<file path="src/rtl/adder_arbiter_if.sv">
// Request/response bundle for adder_arbiter: N_REQ packed request lanes plus one response channel.
interface adder_arbiter_if #(
  parameter int N_REQ = 4,
  parameter int IDW   = 3
);
  logic [N_REQ-1:0]    req_valid;
  logic [N_REQ-1:0]    req_ready;
  logic [16*N_REQ-1:0] req_a;
  logic [16*N_REQ-1:0] req_b;
  logic [N_REQ-1:0]    req_cin;
  logic [N_REQ-1:0]    req_last;
  logic                rsp_valid;
  logic                rsp_ready;
  logic [15:0]         rsp_sum;
  logic                rsp_cout;
  logic [IDW-1:0]      rsp_id;
  logic                busy;

  modport master (
    output req_valid, req_a, req_b, req_cin, req_last, rsp_ready,
    input  req_ready, rsp_valid, rsp_sum, rsp_cout, rsp_id, busy
  );

  modport slave (
    input  req_valid, req_a, req_b, req_cin, req_last, rsp_ready,
    output req_ready, rsp_valid, rsp_sum, rsp_cout, rsp_id, busy
  );
endinterface

</file>
<file path="src/rtl/adder_arbiter.sv">
// Round-robin arbiter sharing one 16-bit ripple-carry adder among N_REQ requesters.
// Define ADDER_ARB_CHAIN_EN to enable multi-word carry chaining with an owner lock.
module adder_arbiter #(
  parameter int N_REQ = 4,
  parameter int IDW   = 3
) (
  input  logic              clk,
  input  logic              rst_n,
  adder_arbiter_if.slave    bus
);

  logic [IDW-1:0]   ptr;
  logic [IDW-1:0]   grant_idx;
  logic [IDW-1:0]   next_ptr;
  logic             grant_found;
  logic             slot_free;
  logic             xfer;
  logic [N_REQ-1:0] grant;
  logic [15:0]      op_a;
  logic [15:0]      op_b;
  logic             op_cin;
  logic             op_last;
  logic             cin_eff;
  logic [16:0]      carry;
  logic [15:0]      sum;

  logic             rsp_valid_q;
  logic [15:0]      rsp_sum_q;
  logic             rsp_cout_q;
  logic [IDW-1:0]   rsp_id_q;

`ifdef ADDER_ARB_CHAIN_EN
  localparam logic [0:0] ST_FREE   = 1'b0;
  localparam logic [0:0] ST_LOCKED = 1'b1;

  logic [0:0]     lock_state;
  logic [IDW-1:0] owner;
  logic           carry_q;
`endif

  assign slot_free = !rsp_valid_q || bus.rsp_ready;

  // Round-robin search: indices at or above the pointer win over wrapped ones.
  always_comb begin
    grant_found = 1'b0;
    grant_idx   = '0;
`ifdef ADDER_ARB_CHAIN_EN
    if (lock_state == ST_LOCKED) begin
      grant_idx = owner;
      for (int i = 0; i < N_REQ; i++) begin
        if (owner == IDW'(i)) grant_found = bus.req_valid[i];
      end
    end else begin
`else
    begin
`endif
      for (int i = 0; i < N_REQ; i++) begin
        if (!grant_found && (i >= int'(ptr)) && bus.req_valid[i]) begin
          grant_found = 1'b1;
          grant_idx   = IDW'(i);
        end
      end
      for (int i = 0; i < N_REQ; i++) begin
        if (!grant_found && (i < int'(ptr)) && bus.req_valid[i]) begin
          grant_found = 1'b1;
          grant_idx   = IDW'(i);
        end
      end
    end
  end

  always_comb begin
    grant   = '0;
    op_a    = '0;
    op_b    = '0;
    op_cin  = 1'b0;
    op_last = 1'b0;
    for (int i = 0; i < N_REQ; i++) begin
      if (grant_idx == IDW'(i)) begin
        grant[i] = grant_found && slot_free && rst_n;
        op_a     = bus.req_a[16*i +: 16];
        op_b     = bus.req_b[16*i +: 16];
        op_cin   = bus.req_cin[i];
        op_last  = bus.req_last[i];
      end
    end
  end

  assign xfer          = |grant;
  assign bus.req_ready = grant;
  assign next_ptr      = (grant_idx == IDW'(N_REQ - 1)) ? '0 : grant_idx + IDW'(1);

`ifdef ADDER_ARB_CHAIN_EN
  assign cin_eff = (lock_state == ST_LOCKED) ? carry_q : op_cin;
`else
  logic unused_last;
  assign unused_last = op_last;
  assign cin_eff     = op_cin;
`endif

  // Explicit ripple-carry chain, shared by every requester.
  always_comb begin
    carry    = '0;
    sum      = '0;
    carry[0] = cin_eff;
    for (int i = 0; i < 16; i++) begin
      sum[i]     = op_a[i] ^ op_b[i] ^ carry[i];
      carry[i+1] = (op_a[i] & op_b[i]) | (carry[i] & (op_a[i] ^ op_b[i]));
    end
  end

  always_ff @(posedge clk or negedge rst_n) begin
    if (!rst_n) begin
      rsp_valid_q <= 1'b0;
      rsp_sum_q   <= '0;
      rsp_cout_q  <= 1'b0;
      rsp_id_q    <= '0;
      ptr         <= '0;
`ifdef ADDER_ARB_CHAIN_EN
      lock_state  <= ST_FREE;
      owner       <= '0;
      carry_q     <= 1'b0;
`endif
    end else begin
      if (xfer) begin
        rsp_valid_q <= 1'b1;
        rsp_sum_q   <= sum;
        rsp_cout_q  <= carry[16];
        rsp_id_q    <= grant_idx;
`ifdef ADDER_ARB_CHAIN_EN
        carry_q <= carry[16];
        // The pointer only moves once a chain (or single-word op) completes.
        if (op_last) begin
          lock_state <= ST_FREE;
          ptr        <= next_ptr;
        end else begin
          lock_state <= ST_LOCKED;
          owner      <= grant_idx;
        end
`else
        ptr <= next_ptr;
`endif
      end else if (bus.rsp_ready) begin
        rsp_valid_q <= 1'b0;
      end
    end
  end

  assign bus.rsp_valid = rsp_valid_q;
  assign bus.rsp_sum   = rsp_sum_q;
  assign bus.rsp_cout  = rsp_cout_q;
  assign bus.rsp_id    = rsp_id_q;
`ifdef ADDER_ARB_CHAIN_EN
  assign bus.busy      = rsp_valid_q || (lock_state == ST_LOCKED);
`else
  assign bus.busy      = rsp_valid_q;
`endif

endmodule
</file>
<file path="src/flat_wrapper.sv">
// flat-port wrapper written by rule: the top's interface ports become plain ports
module adder_arbiter_flat 
#(
  parameter int N_REQ = 4,
  parameter int IDW   = 3
)
  (clk, rst_n, bus_req_valid, bus_req_a, bus_req_b, bus_req_cin, bus_req_last, bus_rsp_ready, bus_req_ready, bus_rsp_valid, bus_rsp_sum, bus_rsp_cout, bus_rsp_id, bus_busy);
  adder_arbiter_if #(.N_REQ(N_REQ), .IDW(IDW)) bus_i ();
  input  logic clk;
  input  logic rst_n;
  input wire logic [$bits(bus_i.req_valid)-1:0] bus_req_valid;
  input wire logic [$bits(bus_i.req_a)-1:0] bus_req_a;
  input wire logic [$bits(bus_i.req_b)-1:0] bus_req_b;
  input wire logic [$bits(bus_i.req_cin)-1:0] bus_req_cin;
  input wire logic [$bits(bus_i.req_last)-1:0] bus_req_last;
  input wire logic [$bits(bus_i.rsp_ready)-1:0] bus_rsp_ready;
  output wire logic [$bits(bus_i.req_ready)-1:0] bus_req_ready;
  output wire logic [$bits(bus_i.rsp_valid)-1:0] bus_rsp_valid;
  output wire logic [$bits(bus_i.rsp_sum)-1:0] bus_rsp_sum;
  output wire logic [$bits(bus_i.rsp_cout)-1:0] bus_rsp_cout;
  output wire logic [$bits(bus_i.rsp_id)-1:0] bus_rsp_id;
  output wire logic [$bits(bus_i.busy)-1:0] bus_busy;
  assign bus_i.req_valid = bus_req_valid;
  assign bus_i.req_a = bus_req_a;
  assign bus_i.req_b = bus_req_b;
  assign bus_i.req_cin = bus_req_cin;
  assign bus_i.req_last = bus_req_last;
  assign bus_i.rsp_ready = bus_rsp_ready;
  assign bus_req_ready = bus_i.req_ready;
  assign bus_rsp_valid = bus_i.rsp_valid;
  assign bus_rsp_sum = bus_i.rsp_sum;
  assign bus_rsp_cout = bus_i.rsp_cout;
  assign bus_rsp_id = bus_i.rsp_id;
  assign bus_busy = bus_i.busy;
  adder_arbiter #(.N_REQ(N_REQ), .IDW(IDW)) u_core (.clk(clk), .rst_n(rst_n), .bus(bus_i));
endmodule
</file>
<file path="config.mk">
export PLATFORM = asap7
export DESIGN_NAME = adder_arbiter_flat
export DESIGN_NICKNAME = d
export VERILOG_FILES = /design/src/rtl/adder_arbiter_if.sv /design/src/rtl/adder_arbiter.sv /design/src/flat_wrapper.sv
export SDC_FILE = /design/constraint.sdc
export NUM_CORES = 1
export LEC_CHECK = 0
export ABC_AREA = 1
export BUFFER_PORTS_ARGS = -buffer_cell BUFx2_ASAP7_75t_R
export CORE_ASPECT_RATIO = 1.5
export CORE_MARGIN = 2
export CORE_UTILIZATION = 54
export CORNER = TC
export CTS_CLUSTER_DIAMETER = 25
export DETAILED_ROUTE_END_ITERATION = 10
export PLACE_DENSITY_LB_ADDON = 0.25
export SYNTH_ARGS = -nofsm -noshare
export SYNTH_HDL_FRONTEND = slang
export SYNTH_SLANG_ARGS = --single-unit
</file>
<file path="constraint.sdc">
# times in ps, capacitances in fF
create_clock -name clk -period 3030 [get_ports clk]
set_input_delay 454.5 -clock clk [delete_from_list [all_inputs] [get_ports clk]]
set_output_delay 454.5 -clock clk [all_outputs]
set_load 3 [all_outputs]
</file>
### Word level (Yosys, flattened, before mapping)

Cells that the tools add are included.

* bitwise logic cells: 80
* add/subtract/negate cells: 1
* div/mod/pow operators: 0
* multiply operators: 0
* shift operators: 0
* $lt $le $gt $ge: 8
* eq/ne operators: 3
* reductions and logical operators: 29
* multiplexer cells: 34

Operators by type and width (number)
* $mux W16: 8
* $and A1 B1 Y1: 32
* $xor A1 B1 Y1: 32
* $mux W3: 7
* $mux W1: 19
* $logic_and A1 B1 Y1: 17
* $or A1 B1 Y1: 16
* $logic_not A1 Y1: 8
* $eq A3 B2 Y1 const B: 2
* $ge A1 B3 Y1 const A: 2
* $ge A2 B3 Y1 const A: 2
* $lt A1 B3 Y1 const A: 2
* $lt A2 B3 Y1 const A: 2
* $reduce_or A4 Y1: 1
* $add A3 B1 Y3 const B: 1
* $eq A3 B1 Y1 const B: 1
* $logic_not A3 Y1: 1
* $reduce_bool A2 Y1: 1
* $logic_or A1 B1 Y1: 1

* ROM bits: 0
* memories kept: 0
* latch bits: 0
* memory bits (writable): 0
* flip-flop bits (word level): 24
* word-level logic and storage cells: 160

### Logic depth before layout (Yosys ltp)

Gate-level depths: netlist of run 1.

* depth in word-level cells: 69
* gate-level depth with buffers: 41
* gate-level depth less buffers: 40

### Worst setup path after synthesis of run 1

No wires, ideal clock.

* kind: input-to-reg
* start: input port bus_req_valid[2]
* end: register u_core.rsp_sum_q[15], in the netlist u_core.bus.rsp_sum[15]
* buffers on the path: 2
* slack: 1678.1 ps
* required time: 3010.8 ps
* data arrival time: 1332.7 ps
* cell stages on the path: 40
* path through: OAI21x1 -> NAND3x2 -> OAI22x1 -> BUFx4f -> BUFx2 -> NAND3x1 -> NAND2x1 -> NOR2x1 -> FAx1 -> FAx1 -> INVx1 -> FAx1 -> INVx1 -> FAx1 -> INVx1 -> FAx1 -> INVx1 -> FAx1 -> (+4 left out) -> INVx1 -> FAx1 -> INVx1 -> FAx1 -> INVx1 -> FAx1 -> INVx1 -> FAx1 -> INVx1 -> FAx1 -> INVx1 -> FAx1 -> INVx1 -> FAx1 -> INVx1 -> FAx1 -> NOR2x1 -> AO21x1

* longest elaborated chain between the ends: 59
* elaborated cells on any way between the ends: 113
* classes of those cells: 3 x eq/ne; 28 x mux; 62 x bitwise; 20 x reduce/logical

Ends and longest elaborated chain
* start: declaration: line flat_wrapper.sv:11 `input wire logic [$bits(bus_i.req_valid)-1:0] bus_req_valid;`
* $logic_and A1 B1 Y1: line adder_arbiter.sv:58 `if (!grant_found && (i >= int'(ptr)) && bus.req_valid[i]) begin`
* $mux W1: line adder_arbiter.sv:58
* $logic_not A1 Y1: line adder_arbiter.sv:58
* $logic_and A1 B1 Y1 (2 in series): line adder_arbiter.sv:58
* $mux W1: line adder_arbiter.sv:58
* $logic_not A1 Y1: line adder_arbiter.sv:64 `if (!grant_found && (i < int'(ptr)) && bus.req_valid[i]) begin`
* $logic_and A1 B1 Y1 (2 in series): line adder_arbiter.sv:64
* $mux W1: line adder_arbiter.sv:64
* (+41 left out)
* $or A1 B1 Y1: line adder_arbiter.sv:108 `carry[i+1] = (op_a[i] & op_b[i]) | (carry[i] & (op_a[i] ^ op_b[i]));`
* $and A1 B1 Y1: line adder_arbiter.sv:108
* $or A1 B1 Y1: line adder_arbiter.sv:108
* $and A1 B1 Y1: line adder_arbiter.sv:108
* $or A1 B1 Y1: line adder_arbiter.sv:108
* $and A1 B1 Y1: line adder_arbiter.sv:108
* $or A1 B1 Y1: line adder_arbiter.sv:108
* $xor A1 B1 Y1: line adder_arbiter.sv:107 `sum[i] = op_a[i] ^ op_b[i] ^ carry[i];`
* end signal: assignment: line adder_arbiter.sv:127 `rsp_sum_q <= sum;`
* end: declaration: line adder_arbiter.sv:28 `logic [15:0] rsp_sum_q;`

Several ways; a longest one is shown, not always the timed one.
A chain may end at the register's enable or synchronous reset.

### Worst setup path in the final report of run 1

Same ends and word-level chain as after synthesis.

==> results of run 1 <==
[worst register-to-register path, delay by kind of cell, from the launching register on]
kind                       cells  stage delay, ps
AOI/OAI and AO/OA              3              69
buffers and inverters         15             332
adders and majority gates     15             390
and+or+nand+nor                6             276
DFF                            1              75
[state kept, by name, indices dropped and copies added (netlist names)]
| signal | flops |
|---|---|
| u_core.bus.busy | 1 |
| u_core.bus.rsp_cout | 1 |
| u_core.bus.rsp_id | 2 |
| u_core.bus.rsp_sum | 16 |
| u_core.ptr | 2 |
[worst min path at each step]
stage                         start  slack [ps]  depth (start not counted)         endpoint
floorplan           u_core.bus.busy          58                          1  u_core.bus.busy
global placement    u_core.bus.busy          60                          1  u_core.bus.busy
detailed placement  u_core.bus.busy          60                          1  u_core.bus.busy
CTS                 u_core.bus.busy          60                          1  u_core.bus.busy
global route        u_core.bus.busy          62                          1  u_core.bus.busy
finish              u_core.bus.busy          60                          1  u_core.bus.busy
[per-stage QoR]
stage                     std cells  hold WS (ps)  setup WS, ps  power (mW)
after floorplan                 445          58.0          1678      0.0894
after global placement          672          60.2          1471      0.0991
after detailed placement        672          60.4          1462      0.0999
after CTS                       675          60.0          1518       0.104
after global routing            675          62.5          1469       0.108
final                           675          59.5          1527       0.103
[logic make-up (layout without fill, tap and decap cells)]
kind of cell,count (synthesis),after routing,synth area share [%]
other cells,2,23,0.186
xor+xnor,1,1,0.341
buf+inv,118,266,13.9
compound gates,63,63,14.4
flops,22,22,17.7
fa+ha+maj,16,16,6.93
simple gates,202,202,46.6
[cell type report]
class                           count  area share, %
Multi-Input combinational cell    282           53.0
Timing Repair Buffer              167           20.2
Sequential cell                    22           13.8
Inverter                           96           7.00
Tap cell                           82           3.94
Tie cell                           23           1.66
Clock buffer                        3          0.505
[placed cells by master (no fill, tap or decap)]
master	n
INVx4	1
OA21x2	1
NAND3x2	1
NOR3x1	26
BUFx3	4
NOR2x1	61
AOI21x1	35
XOR2x2	1
NAND2x2	2
BUFx2	163
NAND2x1	40
DFFASRHQNx1	22
INVx1	95
BUFx4	3
FAx1	16
TIEHIx1	22
AND2x2	39
OAI21x1	6
AND3x1	1
OAI22x1	1
TIELOx1	1
NAND3x1	12
AO21x1	20
NOR2x2	20
[metal layers]
metal  global-route usage, %  vias up
M2                      13.0     1926
M5                      6.08        0
M7                         0        -
M6                         0        0
M3                      15.7      238
M1                         -     1538
M4                      4.12      106
[power breakdown]
| group | switching [mW] | leakage (nW) | internal, mW | total, mW |
|---|---|---|---|---|
| Combinational | 0.0501 | 36.8 | 0.0331 | 0.0832 |
| Sequential | 0.00145 | 3.78 | 0.0141 | 0.0156 |
| Clock | 0.00244 | 0.358 | 0.00181 | 0.00425 |
| Total | 0.0540 | 40.9 | 0.0490 | 0.103 |
==> flow_summary.json, run 1 <==
{
  "cp_slowest_cell": "NAND2x2",
  "yosysTopAreaCell": "DFFASRHQNx1",
  "clock_skew_ps": 1.78,
  "drive_gt1_share_pct": 39.6,
  "final_area_sq_um": 60.7,
  "yosysTopAreaCellShare_pct": 17.7,
  "dp_hpwl_um": 1030,
  "post-route-util_pct": 72.5,
  "cpMostUsedCell": "FAx1",
  "rsz0062_at_grt": "no",
  "register_area_sq_um": 8.34,
  "critPathMaxFanout": 36,
  "synth_common_cells": "INVx1, NOR2x1, NAND2x1",
  "vias": 3808,
  "wl_m4_um": 131,
  "cp-start-kind": "input pin",
  "dr_wl_m3_um": 530,
  "first_pass_iters": 2,
  "placementRows": 41,
  "wirelength_um": 1160,
  "die_y_um": 15.4,
  "io_pins": 169,
  "worst_r2r_endpoint": "u_core.bus.rsp_sum[15]",
  "worstPathRequired_ps": 3065,
  "nNetsFinal": 754,
  "cts_tree": "done",
  "initial_core_util_pct": 56.3,
  "coreArea_sq_um": 83.7,
  "path_depth": 40,
  "ant_nets": 0,
  "cp-end-kind": "flop",
  "viasPerCell": 5.64,
  "ys_ff_latch": 22,
  "max_stage_delay_ps": 153,
  "hold_violations": 0,
  "peakVddDrop_uv": 591,
  "outcome": "completed",
  "place_congestion": 0.572,
  "ctsHtreeMaxLevel": 1,
  "netlist_area_sq_um": 47.1,
  "netlist_instances": 424,
  "highest_layer": "M5",
  "netlist-cell-type-count": 26,
  "clock_sinks": 22,
  "path_delay_family": "adder cells",
  "slew_headroom_pct": 17.2,
  "min_period_over_period_pct": 49.6,
  "worstRegToRegCells": 39,
  "p_leak_nw": 40.9,
  "yosysMostFrequentCell": "INVx1",
  "startpoint": "bus_req_valid[2]",
  "overflow": 0,
  "diodes": 0,
  "worstSetupPathType": "in -> reg",
  "wl_m2_um": 339,
  "setup.worst_path.end": "u_core.bus.rsp_sum[15]",
  "drt_iter0_drc": 41,
  "postCtsSetupBuffers": 0,
  "synth_warnings": 1,
  "port_buffers": 163,
  "synth_flop_cell": "DFFASRHQNx1",
  "grt_pass1_wl_um": 1860,
  "tns_ps": 0,
  "ctsHoldBuffers": 0,
  "crit_buf_inv": 16,
  "setup_viol": 0,
  "fillerInstances": 490,
  "fmax_ghz": 0.665,
  "power_density_nw_per_um2": 1700,
  "synth.avg_cell_area_sq_um": 0.111,
  "grt_pass1_vias": 4091,
  "r2r_slack_ps": 1874,
  "multiInputGateArea_sq_um": 32.1,
  "die_w_um": 11.6,
  "post_drt_wl_per_cell_um": 1.72,
  "cts_root_buffer": "BUFx4",
  "ctsResizeCount": 0,
  "yosysSeqAreaShare_pct": 17.7,
  "crit_arrival_ps": 1538,
  "syn_to_final_growth_pct": 28.8,
  "placed_area_sq_um": 60.3,
  "cts_buffers": 3,
  "grt_usage_pct": 7.87,
  "clk_latency_ps": 52,
  "tightest_slew_ps": 265,
  "synth_async_sr_flop_share_pct": 100,
  "drv_slew": 0,
  "min_period_ps": 1503,
  "drc": 0,
  "hold_path.class": "reg -> reg",
  "drv_cap": 0,
  "grt_max_degree": 44,
  "dieArea_sq_um": 179,
  "clk_pin_slew_ps": 22,
  "clk_path_buf_depth": 2,
  "synth_area_leaders": "DFFASRHQNx1, NOR2x1, NOR3x1",
  "r2r_start": "u_core.ptr[0]"
}
No activity file was read; power rests on OpenSTA's default activity.
==> inputs of run 2 (changes only) <==
--- a/config.mk
+++ b/config.mk
@@ -5,11 +5,11 @@
 export SDC_FILE = /design/constraint.sdc
 export NUM_CORES = 1
 export LEC_CHECK = 0
-export ABC_AREA = 1
+export ABC_AREA = 0
 export BUFFER_PORTS_ARGS = -buffer_cell BUFx2_ASAP7_75t_R
 export CORE_ASPECT_RATIO = 1.5
 export CORE_MARGIN = 2
-export CORE_UTILIZATION = 54
+export CORE_UTILIZATION = 40
 export CORNER = TC
 export CTS_CLUSTER_DIAMETER = 25
 export DETAILED_ROUTE_END_ITERATION = 10
==> constraint.sdc (replaced) <==
# times in ps, capacitances in fF
create_clock -name clk -period 1260 [get_ports clk]
set_input_delay 189 -clock clk [delete_from_list [all_inputs] [get_ports clk]]
set_output_delay 189 -clock clk [all_outputs]
set_load 3 [all_outputs]
==> flow_summary.json, run 2 <==
{
  "outcome": "completed",
  "mostFrequentLayoutCell": "BUFx2",
  "min_period_ps": 1094,
  "largest_reg_flops": 16,
  "dieArea_sq_um": 170,
  "first_pass_iters": 4,
  "yosysSeqAreaShare_pct": 25.9,
  "die_y_um": 15.0,
  "placementRows": 40,
  "dp_hpwl_um": 896,
  "cts_root_buffer": "BUFx4",
  "grt_max_degree": 42,
  "yosysTopAreaCellShare_pct": 25.9,
  "cp-end-kind": "flop",
  "syn_to_final_growth_pct": 42.9,
  "p_int_mw": 0.101,
  "register_area_sq_um": 8.34,
  "dr_wl_m3_um": 458,
  "tns_ps": 0,
  "die_w_um": 11.3,
  "power.switching_mw": 0.0773,
  "nNetsFinal": 568,
  "grt_pass1_vias": 3191,
  "total_power_mw": 0.179,
  "cts_tree": "done",
  "yosysTopAreaCell": "DFFASRHQNx1",
  "synth.avg_cell_area_sq_um": 0.135,
  "p_comb_share_pct": 71.7,
  "power_density_nw_per_um2": 3880,
  "worstRegToRegCells": 37,
  "ctsResizeCount": 0,
  "grt_usage_pct": 7.07,
  "ctsHtreeMaxLevel": 1,
  "p_seq_share_pct": 21.9,
  "clk_path_buf_depth": 2,
  "max_stage_delay_ps": 69,
  "io_pins": 169,
  "ant_nets": 0,
  "r2r_slack_ps": 226,
  "cts_buffers": 3,
  "drv_slew": 0,
  "vias": 3024,
  "worstPathRequired_ps": 1296,
  "clk_latency_ps": 53,
  "cp_slowest_cell": "OA211x2",
  "p_sw_share_pct": 43.2,
  "hold_path_end": "u_core.bus.rsp_id[0]",
  "wirelength_um": 1020,
  "fin_cells": 488,
  "worstSetupPathType": "in -> reg",
  "highest_layer": "M5",
  "mostFrequentLayoutCells": "BUFx2, INVx1, AO22x1, AO221x2, OA21x2",
  "netlist-cell-type-count": 30,
  "synth_area_leaders": "DFFASRHQNx1, AO22x1, AO221x2",
  "synth_common_cells": "INVx1, AO22x1, AO221x2",
  "coreArea_sq_um": 78.1,
  "synth_flop_cell": "DFFASRHQNx1",
  "crit_arrival_ps": 1130,
  "drv_cap": 0,
  "min_period_over_period_pct": 86.8,
  "wl_m4_um": 128,
  "fmax_ghz": 0.914,
  "cpMostUsedCell": "FAx1",
  "yosysMostFrequentCell": "INVx1",
  "place_congestion": 0.588,
  "p_leak_nw": 29.7,
  "clock_skew_ps": 2.18,
  "cp-start-kind": "input pin",
  "drc": 0,
  "postCtsSetupBuffers": 0,
  "netlist_instances": 238,
  "grt_pass1_wl_um": 1540,
  "clock_sinks": 22,
  "clk_pin_slew_ps": 25,
  "fillerInstances": 452,
  "worst_r2r_endpoint": "u_core.bus.rsp_sum[15]",
  "critPathMaxFanout": 33,
  "ys_ff_latch": 22,
  "diodes": 0,
  "tightest_slew_ps": 176,
  "wl_m2_um": 286,
  "viasPerCell": 6.20,
  "peakVddDrop_uv": 893,
  "hold_depth": 2,
  "hold_violations": 0,
  "synth_async_sr_flop_share_pct": 100,
  "drive_gt1_share_pct": 57.6,
  "slew_headroom_pct": 45.0,
  "netlist_area_sq_um": 32.2,
  "clock_power_share_pct": 6.3,
  "ctsHoldBuffers": 0,
  "drt_iter0_drc": 137,
  "r2r_start": "u_core.ptr[1]",
  "initial_core_util_pct": 41.2,
  "setup_viol": 0,
  "post_drt_wl_per_cell_um": 2.09,
  "rsz0062_at_grt": "no",
  "port_buffers": 163,
  "multiInputGateArea_sq_um": 20.1,
  "holdCritStartpoint": "u_core.bus.rsp_id[0]",
  "synth_warnings": 1,
  "overflow": 0,
  "dp.cells": 484,
  "hold_path.class": "reg -> reg"
}
==> run 2: changes by cell type after synthesis, moves of 5 or more <==
cell,delta
AND2x2,-31
AO21x1,-11
AO221x2,+27
AO22x1,+34
AOI21x1,-35
INVx1,-58
NAND2x1,-22
NAND3x1,-12
NOR2x1,-59
NOR2x2,-19
NOR3x1,-26
OA21x2,+22
OAI21x1,-5
==> run 2: logic make-up (layout without fill, tap and decap cells) <==
kind of cell,Yosys count,after routing,share of synthesized area [%]
adder cells (fa/ha/maj),16,16,10.1
flip-flops,22,22,25.9
other,2,23,0.271
AO/OA/AOI/OAI,105,105,42.7
AND/OR/NAND/NOR,34,34,9.64
buffers and inverters,59,208,11.4
==> run 2: critical path, delay by kind of cell <==
family | cells | cell delay (ps)
adders and majority gates | 16 | 429
buffers and inverters | 16 | 303
AOI/OAI and AO/OA | 5 | 184
and+or+nand+nor | 1 | 20
==> run 2: layout make-up <==
class,count,share of cell area [%]
Tie cell,23,2.18
Clock inverter,1,0.158
Clock buffer,3,0.665
Inverter,40,4.12
Multi-Input combinational cell,155,43.7
Sequential cell,22,18.1
Tap cell,80,5.06
Timing Repair Buffer,164,26.0
==> run 2: worst max path at each step <==
stage,startpoint,depth (start not counted),slack (ps),endpoint
after floorplan,bus_req_valid[1],38,202,u_core.bus.rsp_sum[15]
after global placement,bus_req_valid[2],38,101,u_core.bus.rsp_sum[15]
after detailed placement,bus_req_valid[2],38,98,u_core.bus.rsp_sum[15]
after CTS,bus_req_valid[2],38,156,u_core.bus.rsp_sum[15]
after global routing,bus_req_valid[2],38,108,u_core.bus.rsp_sum[15]
final,bus_req_valid[2],38,166,u_core.bus.rsp_sum[15]
==> run 2: routing by layer <==
layer  GRT usage (%)  vias up
M7                 0        -
M6                 0        0
M5              6.11        0
M4              3.47       96
M3              14.0      246
M2              11.4     1530
M1                 -     1152
==> run 2: stage by stage <==
stage	cell area [sq um]	setup WS [ps]	utilization, %	hold WS (ps)
after floorplan	33.1	202	-	80.8
after global placement	45.7	101	58.5	69.6
after detailed placement	45.7	97.6	58.5	69.8
after CTS	46.1	156	58.9	69.0
after global routing	46.1	108	58.9	72.0
final	46.1	166	58.9	69.3
==> run 2: power groups by stage <==
stage	Sequential, mW	Clock (mW)	Combinational (mW)
after floorplan	0.0382	0	0.110
after global placement	0.0398	0	0.129
after detailed placement	0.0398	0	0.130
after CTS	0.0392	0.0115	0.130
after global routing	0.0398	0.0121	0.136
final	0.0392	0.0113	0.128
==> inputs of run 3 (changes only) <==
--- a/config.mk
+++ b/config.mk
@@ -8,8 +8,7 @@
 export ABC_AREA = 0
 export BUFFER_PORTS_ARGS = -buffer_cell BUFx2_ASAP7_75t_R
 export CORE_ASPECT_RATIO = 1.5
-export CORE_MARGIN = 2
-export CORE_UTILIZATION = 40
+export CORE_UTILIZATION = 45
 export CORNER = TC
 export CTS_CLUSTER_DIAMETER = 25
 export DETAILED_ROUTE_END_ITERATION = 10
==> constraint.sdc (replaced) <==
# times in ps, capacitances in fF
create_clock -name clk -period 1010 [get_ports clk]
set_input_delay 151.5 -clock clk [delete_from_list [all_inputs] [get_ports clk]]
set_output_delay 151.5 -clock clk [all_outputs]
set_load 3 [all_outputs]
==> flow_summary.json, run 3 (synthesis results as in run 2) <==
{
  "power_density_nw_per_um2": 4730,
  "overflow": 0,
  "hold_path.class": "reg -> reg",
  "worst_r2r_endpoint": "u_core.bus.rsp_sum[15]",
  "max_stage_delay_ps": 47,
  "placementRows": 38,
  "r2r_slack_ps": 66,
  "wirelength_um": 892,
  "critPathMaxFanout": 10,
  "drv_slew": 0,
  "cts_root_buffer": "BUFx2",
  "vias": 3139,
  "outcome": "completed",
  "cts_tree": "done",
  "dieArea_sq_um": 110,
  "clk_latency_ps": 47,
  "dp_slack_ps": -52.5,
  "r2r_start": "u_core.ptr[1]",
  "initial_core_util_pct": 45.8,
  "rsz0062_at_grt": "yes",
  "min_period_over_period_pct": 95.2,
  "fmax_ghz": 1.04,
  "peakVddDrop_uv": 994,
  "drc": 0,
  "drv_cap": 0,
  "mostFrequentLayoutCell": "BUFx2",
  "die_w_um": 8.91,
  "cts_buffers": 3,
  "fin_ws_ps": 48.8,
  "ant_nets": 0,
  "cp-end-kind": "flop",
  "place_congestion": 0.556,
  "io_pins": 169,
  "largest_reg_flops": 16,
  "slew_headroom_pct": 46.0,
  "hold_depth": 2,
  "dr_wl_m3_um": 435,
  "clock_sinks": 22,
  "grt_max_degree": 42,
  "worstRegToRegCells": 38,
  "final_area_sq_um": 48.7,
  "fin_cells": 504,
  "cp_slowest_cell": "FAx1",
  "cp-start-kind": "input pin",
  "nNetsFinal": 589,
  "clk_path_buf_depth": 2,
  "worstSetupPathType": "in -> reg",
  "grt_usage_pct": 10.0,
  "hold_path_end": "u_core.bus.rsp_sum[0]",
  "hold_violations": 0,
  "viasPerCell": 6.23,
  "holdCritStartpoint": "u_core.bus.rsp_sum[0]",
  "cpMostUsedCell": "FAx1",
  "syn_to_final_growth_pct": 51.2,
  "p_leak_nw": 34.0,
  "worstPathRequired_ps": 1041,
  "crit_arrival_ps": 992,
  "wl_m2_um": 234,
  "drt_iter0_drc": 113,
  "dp.cells": 495,
  "mostFrequentLayoutCells": "BUFx2, INVx1, AO22x1, AO221x2, OA21x2",
  "clock_skew_ps": 3.67,
  "die_y_um": 12.4,
  "ctsHoldBuffers": 0,
  "coreArea_sq_um": 70.4,
  "drive_gt1_share_pct": 60.7,
  "placed_area_sq_um": 47.0,
  "grt_pass1_vias": 3383,
  "clk_pin_slew_ps": 36,
  "setup_viol": 0,
  "port_buffers": 163,
  "dp_hpwl_um": 772,
  "ctsHtreeMaxLevel": 1,
  "post_drt_wl_per_cell_um": 1.77,
  "wl_m4_um": 117,
  "diodes": 0,
  "tightest_slew_ps": 173,
  "total_power_mw": 0.230,
  "first_pass_iters": 4,
  "grt_pass1_wl_um": 1420,
  "whs_ps": 68.1,
  "min_period_ps": 961
}
-- run 3: routing by layer --
metal  track usage, %  part of all wire (%)  up-vias
M6                  0                     0        0
M7                  0                     0        -
M2               16.6                    26     1593
M1                  -                     -     1193
M4               5.37                    13      102
M3               20.8                    49      251
M5               6.82                    12        0
-- run 3: stage by stage --
stage / util, % / setup TNS, ps
detailed placement: 66.8 / -76.6
finish: 69.2 / 0
global route: 69.2 / -5.73
CTS: 67.4 / 0
floorplan: - / 0
global placement: 66.8 / -58.8
-- run 3: report_power, final --
part	total [mW]	internal (mW)	switching [mW]	leakage (nW)
sequential	0.0472	0.0429	0.00428	4.08
combinational	0.173	0.0868	0.0858	29.7
clock	0.0106	0.00312	0.00751	0.205
-- run 3: final cells by class --
class | instances | area [sq um]
sequential | 22 | 8.34
tap | 76 | 2.22
tie | 23 | 1.01
inverter | 40 | 2.00
clock buffer | 3 | 0.219
fill | 430 | 21.6
multi-input combinational | 155 | 20.3
timing repair buffer | 185 | 14.7
-- run 3: timing repair --
item                                    in CTS  in global routing
cloned                                       0                  0
gates resized for setup                      2                 25
setup buffers                                2                  4
endpoints found under the setup margin       1                  3
pin swaps                                    5                 27
-- run 3: worst max path at each step --
stage | from | endpoint | slack [ps]
after floorplan | bus_req_valid[1] | u_core.bus.rsp_sum[15] | 0.2
after global placement | bus_req_valid[2] | u_core.bus.rsp_sum[15] | -46
after detailed placement | bus_req_valid[2] | u_core.bus.rsp_sum[15] | -53
after CTS | bus_req_valid[2] | u_core.bus.rsp_sum[15] | 0.05
after global routing | bus_req_valid[2] | u_core.bus.rsp_sum[15] | -6
final | bus_req_valid[2] | u_core.bus.rsp_sum[15] | 49
-- run 3: worst max-delay path, delay by kind of cell --
kind | cells | cell delay [ps]
AO/OA/AOI/OAI | 5 | 158
adder cells (fa/ha/maj) | 15 | 371
buffers and inverters | 17 | 290
AND/OR/NAND/NOR | 1 | 16
